## config.mk

```make
export PLATFORM = asap7
export DESIGN_NAME = add_tree_mean
export DESIGN_NICKNAME = d
export VERILOG_FILES = /design/src/rtl/add_tree_pkg.sv /design/src/rtl/add_tree_mean_div.sv /design/src/rtl/add_tree_mean.sv
export SDC_FILE = /design/constraint.sdc
export NUM_CORES = 1
export LEC_CHECK = 0
export ABC_AREA = 1
export ABC_CLOCK_PERIOD_IN_PS = 1000
export BUFFER_PORTS_ARGS = -buffer_cell BUFx2_ASAP7_75t_R
export CORE_MARGIN = 1
export CORE_UTILIZATION = 55
export CORNER = WC
export CTS_BUF_LIST = BUFx8_ASAP7_75t_R
export DETAILED_ROUTE_END_ITERATION = 16
export PLACE_DENSITY_LB_ADDON = 0.2
export SLEW_MARGIN = 15
export SYNTH_ARGS = -nofsm -noshare
export SYNTH_HDL_FRONTEND = slang
export SYNTH_HIERARCHICAL = 1
export SYNTH_MINIMUM_KEEP_SIZE = 0
export SYNTH_SLANG_ARGS = --single-unit
```

## constraint.sdc

```tcl
# times in ps, capacitances in fF
create_clock -name clk -period 1000 [get_ports clk]
set_clock_uncertainty 5 [all_clocks]
set_input_delay 100 -clock clk [delete_from_list [all_inputs] [get_ports clk]]
set_output_delay 100 -clock clk [all_outputs]
set_load 3 [all_outputs]
```

## src/rtl/add_tree_pkg.sv

```systemverilog
// Shared types and width helper for the adder tree and its mean normaliser.
`timescale 1ns/1ps
package add_tree_pkg;

  typedef enum logic [1:0] {IDLE, DIV, ROUND, DONE} add_tree_mean_state_t;

  // Width of a sum of INPUTS words of WIDTH bits; the tree and the normaliser must agree.
  function automatic int add_tree_sum_width(input int width, input int inputs);
    return width + $clog2(inputs);
  endfunction

endpackage

```

## src/rtl/add_tree_mean_div.sv

```systemverilog
// Restoring divider by the constant INPUTS, one quotient bit per clock, MSB first.
`timescale 1ns/1ps
module add_tree_mean_div #(
  parameter int SW     = 11,
  parameter int INPUTS = 5,
  parameter int RW     = $clog2(INPUTS) + 1
) (
  input  logic          clk,
  input  logic          reset,
  input  logic          start,
  input  logic [SW-1:0] magnitude,
  output logic          done,
  output logic [SW-1:0] quotient,
  output logic [RW-1:0] remainder
);

  localparam int CW = (SW > 1) ? $clog2(SW) : 1;
  localparam logic [RW:0] K = (RW+1)'(INPUTS);

  logic [SW-1:0] mag_q;
  logic [CW-1:0] cnt_q;
  logic          busy_q;
  logic [RW:0]   trial;
  logic          take;

  // One extra bit so the shifted partial remainder never overflows, even for INPUTS=1.
  assign trial = {remainder, mag_q[cnt_q]};
  assign take  = trial >= K;
  assign done  = busy_q && (cnt_q == '0);

  always_ff @(posedge clk or negedge reset) begin
    if (!reset) begin
      mag_q     <= '0;
      cnt_q     <= '0;
      busy_q    <= 1'b0;
      quotient  <= '0;
      remainder <= '0;
    end else if (start) begin
      mag_q     <= magnitude;
      cnt_q     <= CW'(SW - 1);
      busy_q    <= 1'b1;
      quotient  <= '0;
      remainder <= '0;
    end else if (busy_q) begin
      remainder <= take ? RW'(trial - K) : trial[RW-1:0];
      quotient  <= (quotient << 1) | SW'(take);
      if (cnt_q == '0) busy_q <= 1'b0;
      else             cnt_q  <= cnt_q - 1'b1;
    end
  end

endmodule

```

## src/rtl/add_tree_mean.sv

```systemverilog
// Sequential mean of an adder-tree sum: sum / INPUTS, rounded half away from zero.
`timescale 1ns/1ps
module add_tree_mean
  import add_tree_pkg::*;
#(
  parameter int WIDTH  = 8,
  parameter int INPUTS = 5,
  parameter int SW     = add_tree_sum_width(WIDTH, INPUTS)
) (
  input  logic             clk,
  input  logic             reset,
  input  logic             i_signed,
  input  logic [SW-1:0]    i_data,
  input  logic             i_valid,
  output logic             i_ready,
  output logic             o_signed,
  output logic [WIDTH-1:0] o_data,
  output logic             o_valid,
  input  logic             o_ready
);

  localparam int RW = $clog2(INPUTS) + 1;
  localparam logic [RW:0] K = (RW+1)'(INPUTS);

  add_tree_mean_state_t state_q, state_d;

  logic          start, neg_in, neg_q, div_done, round_up;
  logic [SW-1:0] mag, div_q, q_rnd;
  logic [RW-1:0] div_rem;

  assign i_ready = (state_q == IDLE);
  assign o_valid = (state_q == DONE);
  assign start   = i_ready & i_valid;
  assign neg_in  = i_signed & i_data[SW-1];
  // Negation mod 2^SW keeps the most negative sum exact as an unsigned magnitude.
  assign mag     = neg_in ? (-i_data) : i_data;

  add_tree_mean_div #(.SW(SW), .INPUTS(INPUTS), .RW(RW)) u_div (
    .clk       (clk),
    .reset     (reset),
    .start     (start),
    .magnitude (mag),
    .done      (div_done),
    .quotient  (div_q),
    .remainder (div_rem)
  );

  assign round_up = {div_rem, 1'b0} >= K;
  assign q_rnd    = div_q + SW'(round_up);

  always_comb begin
    state_d = state_q;
    case (state_q)
      IDLE:    if (i_valid)  state_d = DIV;
      DIV:     if (div_done) state_d = ROUND;
      ROUND:                 state_d = DONE;
      DONE:    if (o_ready)  state_d = IDLE;
      default:               state_d = IDLE;
    endcase
  end

  always_ff @(posedge clk or negedge reset) begin
    if (!reset) begin
      state_q  <= IDLE;
      neg_q    <= 1'b0;
      o_signed <= 1'b0;
      o_data   <= '0;
    end else begin
      state_q <= state_d;
      if (start) begin
        o_signed <= i_signed;
        neg_q    <= neg_in;
      end
      // Rounding on the magnitude then negating gives half-away-from-zero for both signs.
      if (state_q == ROUND)
        o_data <= neg_q ? WIDTH'(-q_rnd) : WIDTH'(q_rnd);
    end
  end

endmodule

```

## asap7_excerpts/config.mk

```make
# From asap7/config.mk (excerpt)
# The design's config.mk overrides what is set with ?=.
export DONT_USE_CELLS          = *x1p*_ASAP7* *xp*_ASAP7*
export DONT_USE_CELLS          += SDF* ICG*
export PLACE_DENSITY ?= 0.60
export MIN_ROUTING_LAYER       ?= M2
export MIN_CLK_ROUTING_LAYER   ?= M4
export MAX_ROUTING_LAYER       ?= M7
```

## asap7_excerpts/tech.lef

```lef
# From asap7/lef/asap7_tech_1x_201209.lef (excerpt)
LAYER M2
  TYPE ROUTING ;
  DIRECTION HORIZONTAL ;
  WIDTH 0.018 ;
  PITCH 0.045 0.036 ;
END M2
LAYER M3
  TYPE ROUTING ;
  DIRECTION VERTICAL ;
  PITCH 0.036 ;
  WIDTH 0.018 ;
END M3
LAYER M4
  TYPE ROUTING ;
  DIRECTION HORIZONTAL ;
  PITCH 0.048 ;
  WIDTH 0.024 ;
END M4
LAYER M5
  TYPE ROUTING ;
  DIRECTION VERTICAL ;
  PITCH 0.048 ;
  WIDTH 0.024 ;
END M5
LAYER M6
  TYPE ROUTING ;
  DIRECTION HORIZONTAL ;
  PITCH 0.064 ;
  WIDTH 0.032 ;
END M6
LAYER M7
  TYPE ROUTING ;
  DIRECTION VERTICAL ;
  PITCH 0.064 ;
  WIDTH 0.032 ;
  TYPE ROUTING ;
  DIRECTION VERTICAL ;
END M7
# From asap7/lef/asap7sc7p5t_28_R_1x_220121a.lef (excerpt)
SITE asap7sc7p5t
  CLASS CORE ;
  SIZE 0.054 BY 0.270 ;
END asap7sc7p5t
```

## asap7_excerpts/setRC.tcl

```tcl
# From asap7/setRC.tcl (excerpt)
# kohm/um and fF/um, for estimates until the routed wires are extracted.
set_layer_rc -layer M2 -resistance 4.62311E-02 -capacitance 1.84542E-01
set_layer_rc -layer M3 -resistance 3.63251E-02 -capacitance 1.53955E-01
set_layer_rc -layer M4 -resistance 2.03083E-02 -capacitance 1.89434E-01
set_layer_rc -layer M5 -resistance 1.93005E-02 -capacitance 1.71593E-01
set_layer_rc -layer M6 -resistance 1.18619E-02 -capacitance 1.76146E-01
set_layer_rc -layer M7 -resistance 1.25311E-02 -capacitance 1.47030E-01
set_wire_rc -signal -resistance 3.23151E-02 -capacitance 1.73323E-01
set_wire_rc -clock -resistance 5.13971E-02 -capacitance 1.44549E-01
```

## asap7_excerpts/cells.lib

```liberty
/* Parts of the Liberty data used for synthesis and timing (excerpt, values as in the source). It
   holds, for a selection of cell families, the type with the most total area after synthesis of run
   1. Some cells of the worst setup path after synthesis of run 1 are included. Delay tables are
   given for some arcs of that path, cut to the rows and columns near its slews and loads. Where
   several tables fit an arc's edges, the slowest sets its delay; tables that set no delay on this
   path are left out. Units and nominal conditions, the same in each file, are given once. Other
   cells, attributes and tables are omitted. */
/* asap7/lib/NLDM/asap7sc7p5t_AO_RVT_SS_nldm_211120.lib.gz */
library (asap7sc7p5t_AO_RVT_SS_nldm_211120) {
  delay_model : table_lookup;
  capacitive_load_unit (1,ff);
  leakage_power_unit : "1pW";
  time_unit : "1ps";
  voltage_unit : "1V";
  input_threshold_pct_fall : 50;
  input_threshold_pct_rise : 50;
  nom_temperature : 100;
  nom_voltage : 0.63;
  output_threshold_pct_fall : 50;
  output_threshold_pct_rise : 50;
  slew_lower_threshold_pct_fall : 10;
  slew_lower_threshold_pct_rise : 10;
  slew_upper_threshold_pct_fall : 90;
  slew_upper_threshold_pct_rise : 90;
  operating_conditions (PVT_0P63V_100C) {
    process : 1;
    temperature : 100;
    voltage : 0.63;
  }
  lu_table_template (delay_template_7x7_x1) {
    variable_1 : input_net_transition;
    variable_2 : total_output_net_capacitance;
  }
  cell (AO21x2_ASAP7_75t_R) {
    area : 0.10206;
    pin (Y) {
      direction : output;
      function : "(A1 * A2) + (B)";
      max_capacitance : 92.16;
      timing () {
        related_pin : "A1";
        timing_sense : positive_unate;
        timing_type : combinational;
        cell_rise (delay_template_7x7_x1) {
          index_1 ("20, 40");
          index_2 ("1.44, 2.88, 5.76");
          values ( \
            "33.1357, 38.8617, 48.9367", \
            "37.9767, 43.701, 53.7626" \
          );
        }
      }
    }
    pin (A1) {
      direction : input;
      capacitance : 0.514953;
    }
    pin (A2) {
      direction : input;
      capacitance : 0.529686;
    }
    pin (B) {
      direction : input;
      capacitance : 0.530288;
    }
  }
}
/* asap7/lib/NLDM/asap7sc7p5t_INVBUF_RVT_SS_nldm_220122.lib.gz */
library (asap7sc7p5t_INVBUF_RVT_SS_nldm_211120) {
  cell (INVx1_ASAP7_75t_R) {
    area : 0.04374;
    leakage_power () {
      value : 707.158;
    }
    pin (Y) {
      direction : output;
      function : "!A";
      max_capacitance : 46.08;
    }
    pin (A) {
      direction : input;
      capacitance : 0.578766;
    }
  }
}
/* asap7/lib/NLDM/asap7sc7p5t_OA_RVT_SS_nldm_211120.lib.gz */
library (asap7sc7p5t_OA_RVT_SS_nldm_211120) {
  lu_table_template (delay_template_7x7_x1) {
    variable_1 : input_net_transition;
    variable_2 : total_output_net_capacitance;
  }
  cell (OAI21x1_ASAP7_75t_R) {
    area : 0.11664;
    pin (Y) {
      direction : output;
      function : "(!A1 * !A2) + (!B)";
      max_capacitance : 46.08;
      timing () {
        related_pin : "A2";
        timing_sense : negative_unate;
        timing_type : combinational;
        cell_fall (delay_template_7x7_x1) {
          index_1 ("20, 40, 80");
          index_2 ("2.88, 5.76, 11.52");
          values ( \
            "24.5321, 37.1609, 62.2959", \
            "29.7873, 42.5537, 67.5374", \
            "38.1555, 52.697, 78.3975" \
          );
        }
      }
    }
    pin (A1) {
      direction : input;
      capacitance : 1.02824;
    }
    pin (A2) {
      direction : input;
      capacitance : 0.874367;
    }
    pin (B) {
      direction : input;
      capacitance : 1.16756;
    }
  }
}
/* asap7/lib/NLDM/asap7sc7p5t_SEQ_RVT_SS_nldm_220123.lib */
library (asap7sc7p5t_SEQ_RVT_SS_nldm_220123) {
  lu_table_template (delay_template_7x7) {
    variable_1 : input_net_transition;
    variable_2 : total_output_net_capacitance;
  }
  cell (DFFASRHQNx1_ASAP7_75t_R) {
    area : 0.37908;
    leakage_power () {
      value : 4004.39;
    }
    pin (QN) {
      direction : output;
      function : "IQN";
      max_capacitance : 46.08;
      timing () {
        related_pin : "CLK";
        timing_sense : non_unate;
        timing_type : rising_edge;
        cell_fall (delay_template_7x7) {
          index_1 ("5, 10, 20");
          index_2 ("1.44, 2.88, 5.76");
          values ( \
            "89.6984, 103.894, 124.444", \
            "91.5516, 105.75, 126.286", \
            "95.2297, 109.433, 129.978" \
          );
        }
      }
    }
    pin (CLK) {
      direction : input;
      capacitance : 0.433982;
    }
    pin (D) {
      direction : input;
      capacitance : 0.527811;
    }
    pin (RESETN) {
      direction : input;
      capacitance : 0.704025;
    }
    pin (SETN) {
      direction : input;
      capacitance : 1.02641;
    }
    ff (IQN,IQNN) {
      clear : "!SETN";
      clocked_on : "CLK";
      next_state : "!D";
      preset : "!RESETN";
    }
  }
}
/* asap7/lib/NLDM/asap7sc7p5t_SIMPLE_RVT_SS_nldm_211120.lib.gz */
library (asap7sc7p5t_SIMPLE_RVT_SS_nldm_211120) {
  lu_table_template (delay_template_7x7_x1) {
    variable_1 : input_net_transition;
    variable_2 : total_output_net_capacitance;
  }
  cell (NAND3x2_ASAP7_75t_R) {
    area : 0.2916;
    pin (Y) {
      direction : output;
      function : "(!A) + (!B) + (!C)";
      max_capacitance : 92.16;
      timing () {
        related_pin : "B";
        timing_sense : negative_unate;
        timing_type : combinational;
        cell_rise (delay_template_7x7_x1) {
          index_1 ("40, 80");
          index_2 ("1.44, 2.88");
          values ( \
            "30.3091, 35.4245", \
            "40.782, 47.8488" \
          );
        }
      }
    }
    pin (A) {
      direction : input;
      capacitance : 2.46724;
    }
    pin (B) {
      direction : input;
      capacitance : 2.40927;
    }
    pin (C) {
      direction : input;
      capacitance : 2.20627;
    }
  }
  cell (NOR2x1_ASAP7_75t_R) {
    area : 0.08748;
    leakage_power () {
      value : 1352.53;
    }
    pin (Y) {
      direction : output;
      function : "(!A * !B)";
      max_capacitance : 46.08;
    }
    pin (A) {
      direction : input;
      capacitance : 0.940205;
    }
    pin (B) {
      direction : input;
      capacitance : 0.955654;
    }
  }
  cell (XNOR2x1_ASAP7_75t_R) {
    area : 0.17496;
    pin (Y) {
      direction : output;
      function : "(A * B) + (!A * !B)";
      max_capacitance : 46.08;
      timing () {
        related_pin : "B";
        timing_sense : positive_unate;
        timing_type : combinational;
        when : "A";
        cell_rise (delay_template_7x7_x1) {
          index_1 ("20, 40, 80");
          index_2 ("0.72, 1.44");
          values ( \
            "31.7014, 34.9456", \
            "36.5161, 39.725", \
            "44.2024, 47.5741" \
          );
        }
      }
    }
    pin (A) {
      direction : input;
      capacitance : 1.3931;
    }
    pin (B) {
      direction : input;
      capacitance : 1.40192;
    }
  }
}
```

* Yosys cells after proc, flatten, opt, wreduce, memory -nomap -nowiden *
Cells that the tools add are included.

storage, ports and cells
  latch bits = 0
  RAM bits = 0
  register bits = 40
  input port bits = 16
  memories = 0
  bits in read-only memories = 0
  word-level logic and storage cells = 52

cells by class
  add/sub/neg operators = 5
  shift operators = 0
  muxes and demuxes = 19
  divide/modulo/power cells = 0
  $mul = 0
  eq/ne operators = 7
  bitwise gates (word level) = 3
  order comparisons = 3
  reduce and logical (&&, ||, !) cells = 6

operators with widths
  cell                                                    count
  2-to-1 mux 4 bit                                        6
  2-to-1 mux 8 bit                                        3
  2-to-1 mux 11 bit                                       1
  negator 11 bit                                          1
  >= comparator 5 x 3 -> 1 bit (second input constant)    2
  adder 8 x 1 -> 8 bit                                    1
  negator 8 bit                                           1
  OR 8 x 1 -> 8 bit                                       1
  one-hot mux 2 bit (4 select lines)                      1
  2-to-1 mux 2 bit                                        3
  inequality test 2 bit (second input constant)           3
  < comparator 4 x 5 -> 1 bit (second input constant)     1
  binary-select mux 1 bit (select 4 bit)                  1
  == test 2 bit (second input constant)                   2
  logical NOT 4 bit                                       1
  2-to-1 mux 1 bit                                        4
  subtractor 4 x 1 -> 4 bit (second input constant)       1
  subtractor 4 x 3 -> 4 bit (second input constant)       1
  AND reduction 3 bit                                     1
  bitwise AND 1 bit                                       2
  == test 2 x 1 -> 1 bit (second input constant)          1
  logical NOT 2 bit                                       1
  inequality test 2 x 1 -> 1 bit (second input constant)  1
  AND reduction 2 bit                                     1
  other kinds (2)                                         2

* Longest topological paths before layout *
Gate-level depths: netlist of run 1.

  depth after elaboration = 6
  depth in mapped cells = 12
  depth with buffers taken out = 12

* Hierarchy *
Netlist of run 1, hierarchy kept.

by module, submodules not included
  module             seq. area each (um2)  cells an instance  area each (um2)  instances
  add_tree_mean_div  11.751                159                23.211           1
  add_tree_mean      4.549                 158                18.502           1

* Least setup slack after synthesis of run 1 *
OpenSTA, ideal clock, no wires.

  path type = reg-to-reg
  start = register u_div.remainder[0]
  end = register o_data[5]
  period minus slack after synthesis = 513.5 ps
  required time = 960.7 ps
  setup time = 34.3 ps
  arrival = 474.3 ps
  setup slack = 486.5 ps
  buffers on the path = 0
  cell stages (with the launch flop) = 10
  path through = DFFASRHQNx1 > INVx1 > NAND2x2 > AOI21x1 > NOR2x1 > OAI21x1 > OAI21x1 > NAND3x2 > XNOR2x1 > AO21x2

on the way
  longest elaborated chain between the ends = 4

ends and longest elaborated chain
  item                              line                     RTL
  start: declaration                add_tree_mean_div.sv:14  output logic [RW-1:0] remainder
  start signal: assignment          add_tree_mean_div.sv:45  remainder <= take ? RW'(trial - K) : trial[RW-1:0];
  >= comparator 5 x 3 -> 1 bit (*)  add_tree_mean.sv:48      assign round_up = {div_rem, 1'b0} >= K;
  adder 8 x 1 -> 8 bit (*)          add_tree_mean.sv:49      assign q_rnd = div_q + SW'(round_up);
  negator 8 bit                     add_tree_mean.sv:76      o_data <= neg_q ? WIDTH'(-q_rnd) : WIDTH'(q_rnd);
  2-to-1 mux 8 bit (*)              add_tree_mean.sv:76
  end signal: assignment            add_tree_mean.sv:76
  end: declaration                  add_tree_mean.sv:17      output logic [WIDTH-1:0] o_data,

Mark *: on every way between the ends. The rest lies on a longest branch, timed or not.
A chain may end at the register's enable or synchronous reset.

* Worst setup path in the final report of run 1 *
  start = register u_div.remainder[0]
  end = register o_data[7]

Same word-level chain as after synthesis.

* The excerpt's cells in the synthesized netlist of run 1 *
instances and area
  cell type                      count  total area (um2)
  DFFASRHQNx1                    43     16.300
  NOR2x1                         35     3.062
  INVx1                          62     2.712
  OAI21x1                        18     2.100
  NAND3x2                        2      0.583
  AO21x2                         3      0.306
  XNOR2x1                        1      0.175
  types not in the excerpt (24)  153    16.475
  all cells                      317    41.713

* Worst setup path after synthesis of run 1, arc by arc *
OpenSTA, ideal clock, no wires.

launch
  path type = reg-to-reg
  clock arrival at the launching flip-flop = 0.0 ps

arcs
  cell type    pins       transitions   input transition (ps)  fanout  output load (fF)  arc delay (ps)  output arrival (ps)
  DFFASRHQNx1  CLK -> QN  rise -> fall  0.0                    5       3.90              109.3           109.3
  INVx1        A -> Y     fall -> rise  69.7                   5       4.37              56.9            166.3
  NAND2x2      B -> Y     rise -> fall  75.8                   3       3.00              29.5            195.8
  AOI21x1      A1 -> Y    fall -> rise  33.7                   4       6.22              57.0            252.7
  NOR2x1       B -> Y     rise -> fall  97.9                   2       1.53              38.9            291.7
  OAI21x1      A1 -> Y    fall -> rise  39.2                   3       2.75              38.6            330.3
  OAI21x1      A2 -> Y    rise -> fall  54.8                   3       4.09              38.5            368.8
  NAND3x2      B -> Y     fall -> rise  54.5                   2       2.63              38.9            407.7
  XNOR2x1      B -> Y     rise -> rise  42.1                   1       0.51              36.0            443.7
  AO21x2       A1 -> Y    rise -> rise  24.1                   1       0.53              30.5            474.3

at the end point
  arrival = 474.3 ps
  required time = 960.7 ps
  setup slack = 486.5 ps

==> impl_metrics.csv, run 1 <==
group,metric,value,unit
outcome,status,"finished clean",
timing,worst_slew_pin_slew,214.7,ps
layout,area_growth,14.96,%
timing,setup-tns-final,0,ps
placement,place_inst,425,
critical_path,r2r_start,"u_div/remainder[0]$_DFFE_PN0P_",
power,seq_power_share,0.305,
layout,stdcell_count,435,
global_routing,grt_overflow,0,
min_path,hold_class,"input pin to asynchronous set/reset pin",
power,ir_drop,1.362,mV
layout,layout_commonest_cell,"INVx1",
clock_tree,cts_buffers,5,
power,p_comb_frac,0.586,
floorplan,dieArea,110.9,sq um
detailed_routing,wire_per_inst,1.276,um
power,p_leak,0.3965,uW
global_routing,grt_usage,0.06626,
placement,dpl.hpwl,440.1,um
detailed_routing,firstDrtPassIters,2,
floorplan,rows,31,
detailed_routing,dr_total_vias,2481,
global_routing,grt_max_degree,41,
run,cap_violations,0,
clock_tree,hold_buffers,0,
synth,syn_avg_cell_area,0.1300,sq um
synth,syn_inst,308,
clock_tree,cts-root-buf,"BUFx8",
timing,fin_crit_sh,0.5373,
critical_path,reg2reg_depth,10,
layout,drive_gt1_frac,0.2306,
floorplan,die_y,10.53,um
detailed_routing,drc,0,
clock_tree,cts_setup_buffers,0,
critical_path,crit_fanout,5,
critical_path,crit_arrival,567,ps
timing,fin_ws,462.7,ps
layout,num-nets-final,388,
critical_path,slowest_stage,"DFFASRHQNx1",
power,internal_power,146.4,uW
layout,ff_latch_area,15.16,sq um
synth,yosys_warnings,33,
timing,setup_violations,0,
placement,gp_congestion,0.5264,
timing,hold_viol_final,0,
power,net-switching-power,115.1,uW
layout,multi_input_area,20.82,sq um
floorplan,core_area,70.96,sq um
power,pwr-share-clk,0.109,
critical_path,worstSetupPathType,"register to register",
detailed_routing,routed_wl,555,um
timing,rsz0062_at_grt,"false",
power,finalPower,262.0,uW
placement,place_ws,462.0,ps
critical_path,worstSetupStartpointType,"register",
critical_path,crit_path_end_kind,"register",
clock_tree,h-tree-depth,2,
floorplan,die_x,10.53,um
detailed_routing,drt_iter0_drc,47,
layout,fill_cells,400,
critical_path,path_cells,"INVx1, NAND2x2, AOI21x1, NOR2x1, OAI21x1, NOR2x1, NAND3x1, OAI21x1, XOR2x1, OAI21x1",
detailed_routing,ant_nets,0,
layout,utilization,0.6489,
timing,relSlewSlack,0.3290,
layout,num_antenna_cells,0,
critical_path,r2r_slack,463,ps
critical_path,path_common_cell,"OAI21x1",
power,switching_share,0.4395,
clock_tree,numClockSinks,40,
clock_tree,cts_resized,0,
synth,netlist_area,40.05,sq um
placement,port_buffers,26,
power,power_density,5689,nW/um^2
critical_path,max_stage_delay,121,ps
global_routing,grt_pass1_wl,970,um
clock_tree,clk_path_buf_depth,2,
clock_tree,clk_latency,68,ps
timing,finalCriticalPeriod,537.3,ps
global_routing,grt_pass1_vias,2351,
detailed_routing,via_per_inst,5.703,
layout,final_cell_mix,"INVx1 (61), DFFASRHQNx1 (40), TIEHIx1 (40)",
critical_path,reg2reg_to,"o_data[7]$_DFFE_PN0P_",
floorplan,ios,27,
timing,drv_slew,0,
critical_path,required,1030,ps
clock_tree,cts_tree,"done",
timing,clock.fmax,1861,MHz
floorplan,start_util,0.5644,
clock_tree,clkSlewWorstSetupHoldPaths,24,ps
-- state kept, by name, indices dropped and copies added (netlist names) --
register         flops
o_signed             1
u_div/mag_q         11
u_div/remainder      4
u_div/busy_q         1
neg_q                1
u_div/quotient       8
u_div/cnt_q          4
state_q              2
o_data               8
-- worst max-delay path: cells and delay by family, from the launching register on --
kind                   cells  cell delay [ps]
flip-flops                 1              121
buffers and inverters      1               61
AO/OA/AOI/OAI              4              139
AND/OR/NAND/NOR            4              135
XOR/XNOR                   1               43
-- power by group through the flow --
stage / clock network [uW] / logic (uW) / registers (uW)
final: 28.5 / 153 / 80.0
after detailed placement: 0 / 154 / 80.6
after global routing: 29.9 / 163 / 81.3
after floorplan: 0 / 143 / 77.2
after CTS: 28.7 / 154 / 80.1
after global placement: 0 / 153 / 80.7
-- per-stage QoR --
| stage | hold slack (ps) | instance area, sq um |
|---|---|---|
| after floorplan | 66.75 | 41.71 |
| after global placement | 79.12 | 44.56 |
| after detailed placement | 80.78 | 44.56 |
| after CTS | 58.01 | 45.69 |
| after global routing | 32.78 | 46.04 |
| final | 30.96 | 46.04 |
-- area by class of cell --
cell class	count	share of cell area
sequential	40	0.3293
inverter	67	0.06618
timing repair buffer	29	0.05035
multi-input combinational	189	0.4522
clock buffer	6	0.02280
clock inverter	2	0.001900
tap	62	0.03927
tie	40	0.03800
-- routing by layer --
metal | track usage | wire [um] | share of wire
M2 | 0.1479 | 229 | 0.41
M3 | 0.1323 | 275 | 0.50
M4 | 0.02131 | 35 | 0.063
M5 | 0.02218 | 15 | 0.027
M6 | 0 | 0 | 0
M7 | 0 | 0 | 0
-- worst max-delay path by stage --
stage                                   start                     to  cells after the start
2_1_floorplan  u_div/remainder[0]$_DFFE_PN0P_  o_data[5]$_DFFE_PN0P_                      9
3_3_place_gp   u_div/remainder[0]$_DFFE_PN0P_  o_data[7]$_DFFE_PN0P_                     10
5_1_grt        u_div/remainder[0]$_DFFE_PN0P_  o_data[7]$_DFFE_PN0P_                     10
3_5_place_dp   u_div/remainder[0]$_DFFE_PN0P_  o_data[7]$_DFFE_PN0P_                     10
4_1_cts        u_div/remainder[0]$_DFFE_PN0P_  o_data[7]$_DFFE_PN0P_                     10
6_report       u_div/remainder[0]$_DFFE_PN0P_  o_data[7]$_DFFE_PN0P_                     10
(Power assumes the default switching activity.)
==> run 2, diff against run 1 <==
--- a/config.mk
+++ b/config.mk
@@ -5,8 +5,8 @@
 export SDC_FILE = /design/constraint.sdc
 export NUM_CORES = 1
 export LEC_CHECK = 0
-export ABC_AREA = 1
-export ABC_CLOCK_PERIOD_IN_PS = 1000
+export ABC_AREA = 0
+export ABC_CLOCK_PERIOD_IN_PS = 440
 export BUFFER_PORTS_ARGS = -buffer_cell BUFx2_ASAP7_75t_R
 export CORE_MARGIN = 1
 export CORE_UTILIZATION = 55
==> constraint.sdc (replaced) <==
# times in ps, capacitances in fF
create_clock -name clk -period 440 [get_ports clk]
set_clock_uncertainty 5 [all_clocks]
set_input_delay 44 -clock clk [delete_from_list [all_inputs] [get_ports clk]]
set_output_delay 44 -clock clk [all_outputs]
set_load 3 [all_outputs]
==> run 2 against run 1 <==
Against the previous run: die area is 3.3% lower; clock-buffer cell count is 1 lower; area after synthesis is 4.0% lower; largest cell class unchanged; largest power group unchanged.
==> impl_metrics.csv, run 2 <==
group,metric,value,unit
timing,relSlewSlack,0.5816,
floorplan,die_x,10.36,um
detailed_routing,wl_m3,319,um
layout,largest_reg_flops,11,
layout,largest-register,"u_div/mag_q",
power,ir_drop,2.963,mV
placement,port_buffers,26,
clock_tree,cts_tree,"done",
clock_tree,clkSlewWorstSetupHoldPaths,25,ps
synth,syn_inst,286,
critical_path,max_stage_delay,95,ps
global_routing,grt_max_degree,23,
detailed_routing,dr_total_vias,2670,
critical_path,reg2reg_depth,6,
floorplan,rows,30,
timing,finalCriticalPeriod,416.5,ps
layout,area_growth,16.88,%
global_routing,grt_pass1_vias,2463,
critical_path,crit_fanout,4,
detailed_routing,wl_m4,45,um
layout,fill_cells,371,
layout,final_cell_mix,"BUFx2 (47), DFFASRHQNx1 (40), TIEHIx1 (40)",
critical_path,crit_arrival,451,ps
power,pwr-share-clk,0.111,
critical_path,slowest_stage,"DFFASRHQNx1",
power,internal_power,338.3,uW
timing,fin_crit_sh,0.9467,
timing,worst_slew_pin_slew,133.9,ps
synth,netlist_area,38.45,sq um
layout,layout_commonest_cell,"BUFx2",
synth,yosys_warnings,33,
clock_tree,cts-root-buf,"BUFx8",
layout,largest_registers,"u_div/mag_q (11), o_data (8), u_div/quotient (8)",
timing,hold_viol_final,0,
critical_path,crit_path_end_kind,"register",
timing,drv_slew,0,
clock_tree,clk_path_buf_depth,2,
detailed_routing,via_per_inst,6.357,
placement,placed_area,43.77,sq um
floorplan,die_y,10.36,um
timing,setup_violations,0,
clock_tree,numClockSinks,40,
critical_path,r2r_slack,23,ps
outcome,status,"finished clean",
clock_tree,cts_buffers,5,
min_path,hold_class,"input pin to register",
power,seq_power_share,0.311,
min_path,min_path_cells,2,
floorplan,core_area,67.36,sq um
timing,clock.fmax,2401,MHz
run,cap_violations,0,
clock_tree,cts_resized,0,
global_routing,grt_overflow,0,
power,p_comb_frac,0.579,
synth,syn_avg_cell_area,0.1344,sq um
placement,gp_congestion,0.5396,
detailed_routing,wire_per_inst,1.510,um
floorplan,ios,27,
critical_path,worstSetupPathType,"register to register",
global_routing,grt_usage,0.07608,
min_path,whs_endpoint,"u_div/mag_q[0]$_DFFE_PN0P_",
detailed_routing,drc,0,
critical_path,required,475,ps
detailed_routing,ant_nets,0,
critical_path,reg2reg_to,"o_data[7]$_DFFE_PN0P_",
layout,stdcell_area,44.94,sq um
floorplan,dieArea,107.3,sq um
detailed_routing,firstDrtPassIters,4,
clock_tree,clk_latency,68,ps
power,switching_share,0.3797,
detailed_routing,routed_wl,634,um
clock_tree,h-tree-depth,2,
power,finalPower,546.1,uW
critical_path,path_delay_family,"simple AND/OR/NAND/NOR gates",
power,p_leak,0.4104,uW
floorplan,start_util,0.5708,
global_routing,grt_pass1_wl,1096,um
placement,dpl.hpwl,493.4,um
layout,drive_gt1_frac,0.3639,
critical_path,cp_num_buf_inv,1,
detailed_routing,wl_m2,250,um
min_path,worstHoldStart,"i_data[0]",
layout,num-nets-final,376,
critical_path,worstSetupStartpointType,"register",
detailed_routing,drt_iter0_drc,56,
timing,rsz0062_at_grt,"false",
timing,setup-tns-final,0,ps
critical_path,r2r_start,"u_div/quotient[2]$_DFFE_PN0P_",
critical_path,path_cells,"INVx1, OR3x1, OR4x1, OA211x2, XOR2x2, OA21x2",
power,power_density,12150,nW/um^2
power,net-switching-power,207.3,uW
layout,num_antenna_cells,0,
run 2: what timing repair did:
action	4_1_cts	5_1_grt
hold buffers	2	0
endpoints found under the hold margin	19	0
setup buffers	0	0
run 2: area by class of cell:
type | instances | area (sq um) | share of cell area
sequential | 40 | 15.16 | 0.3374
inverter | 36 | 1.604 | 0.03569
clock inverter | 2 | 0.1458 | 0.003245
tap | 60 | 1.750 | 0.03894
timing repair buffer | 51 | 3.776 | 0.08404
multi-input combinational | 186 | 19.87 | 0.4422
clock buffer | 5 | 0.8748 | 0.01947
tie | 40 | 1.750 | 0.03894
run 2: stage by stage:
stage | std cells | hold slack [ps] | worst slack (ps) | utilization
finish | 420 | 7.303 | 23.45 | 0.6671
global route | 420 | 7.186 | 6.959 | 0.6671
CTS | 420 | 7.391 | 24.51 | 0.6671
detailed placement | 411 | 60.71 | 10.49 | 0.6498
global placement | 411 | 59.93 | 13.94 | 0.6498
floorplan | 324 | 10.75 | 9.306 | -
run 2: worst max path at each step:
stage          cells after the start                        endpoint                            from  slack (ps)
6_report                           6           o_data[7]$_DFFE_PN0P_   u_div/quotient[2]$_DFFE_PN0P_          23
5_1_grt                            7           o_data[5]$_DFFE_PN0P_  u_div/remainder[3]$_DFFE_PN0P_           7
4_1_cts                            7  u_div/remainder[0]$_DFFE_PN0P_      u_div/cnt_q[0]$_DFFE_PN0P_          25
3_5_place_dp                       8      u_div/mag_q[9]$_DFFE_PN0P_                       i_data[3]          10
3_3_place_gp                       8      u_div/mag_q[9]$_DFFE_PN0P_                       i_data[3]          14
2_1_floorplan                      7           o_data[6]$_DFFE_PN0P_  u_div/remainder[1]$_DFFE_PN0P_           9
run 2: layer usage:
| layer | part of all wire | up-vias | GRT usage |
|---|---|---|---|
| M4 | 0.071 | 15 | 0.02008 |
| M1 | - | 1055 | - |
| M2 | 0.39 | 1484 | 0.1732 |
| M6 | 0 | 0 | 0 |
| M7 | 0 | - | 0 |
| M5 | 0.028 | 0 | 0.02476 |
| M3 | 0.50 | 116 | 0.1533 |
run 2: power by group through the flow:
stage               clock (uW)  combinational, uW  sequential (uW)
global route              63.4                331              172
CTS                       60.8                316              170
finish                    60.5                316              170
floorplan                    0                281              169
global placement             0                312              170
detailed placement           0                314              171
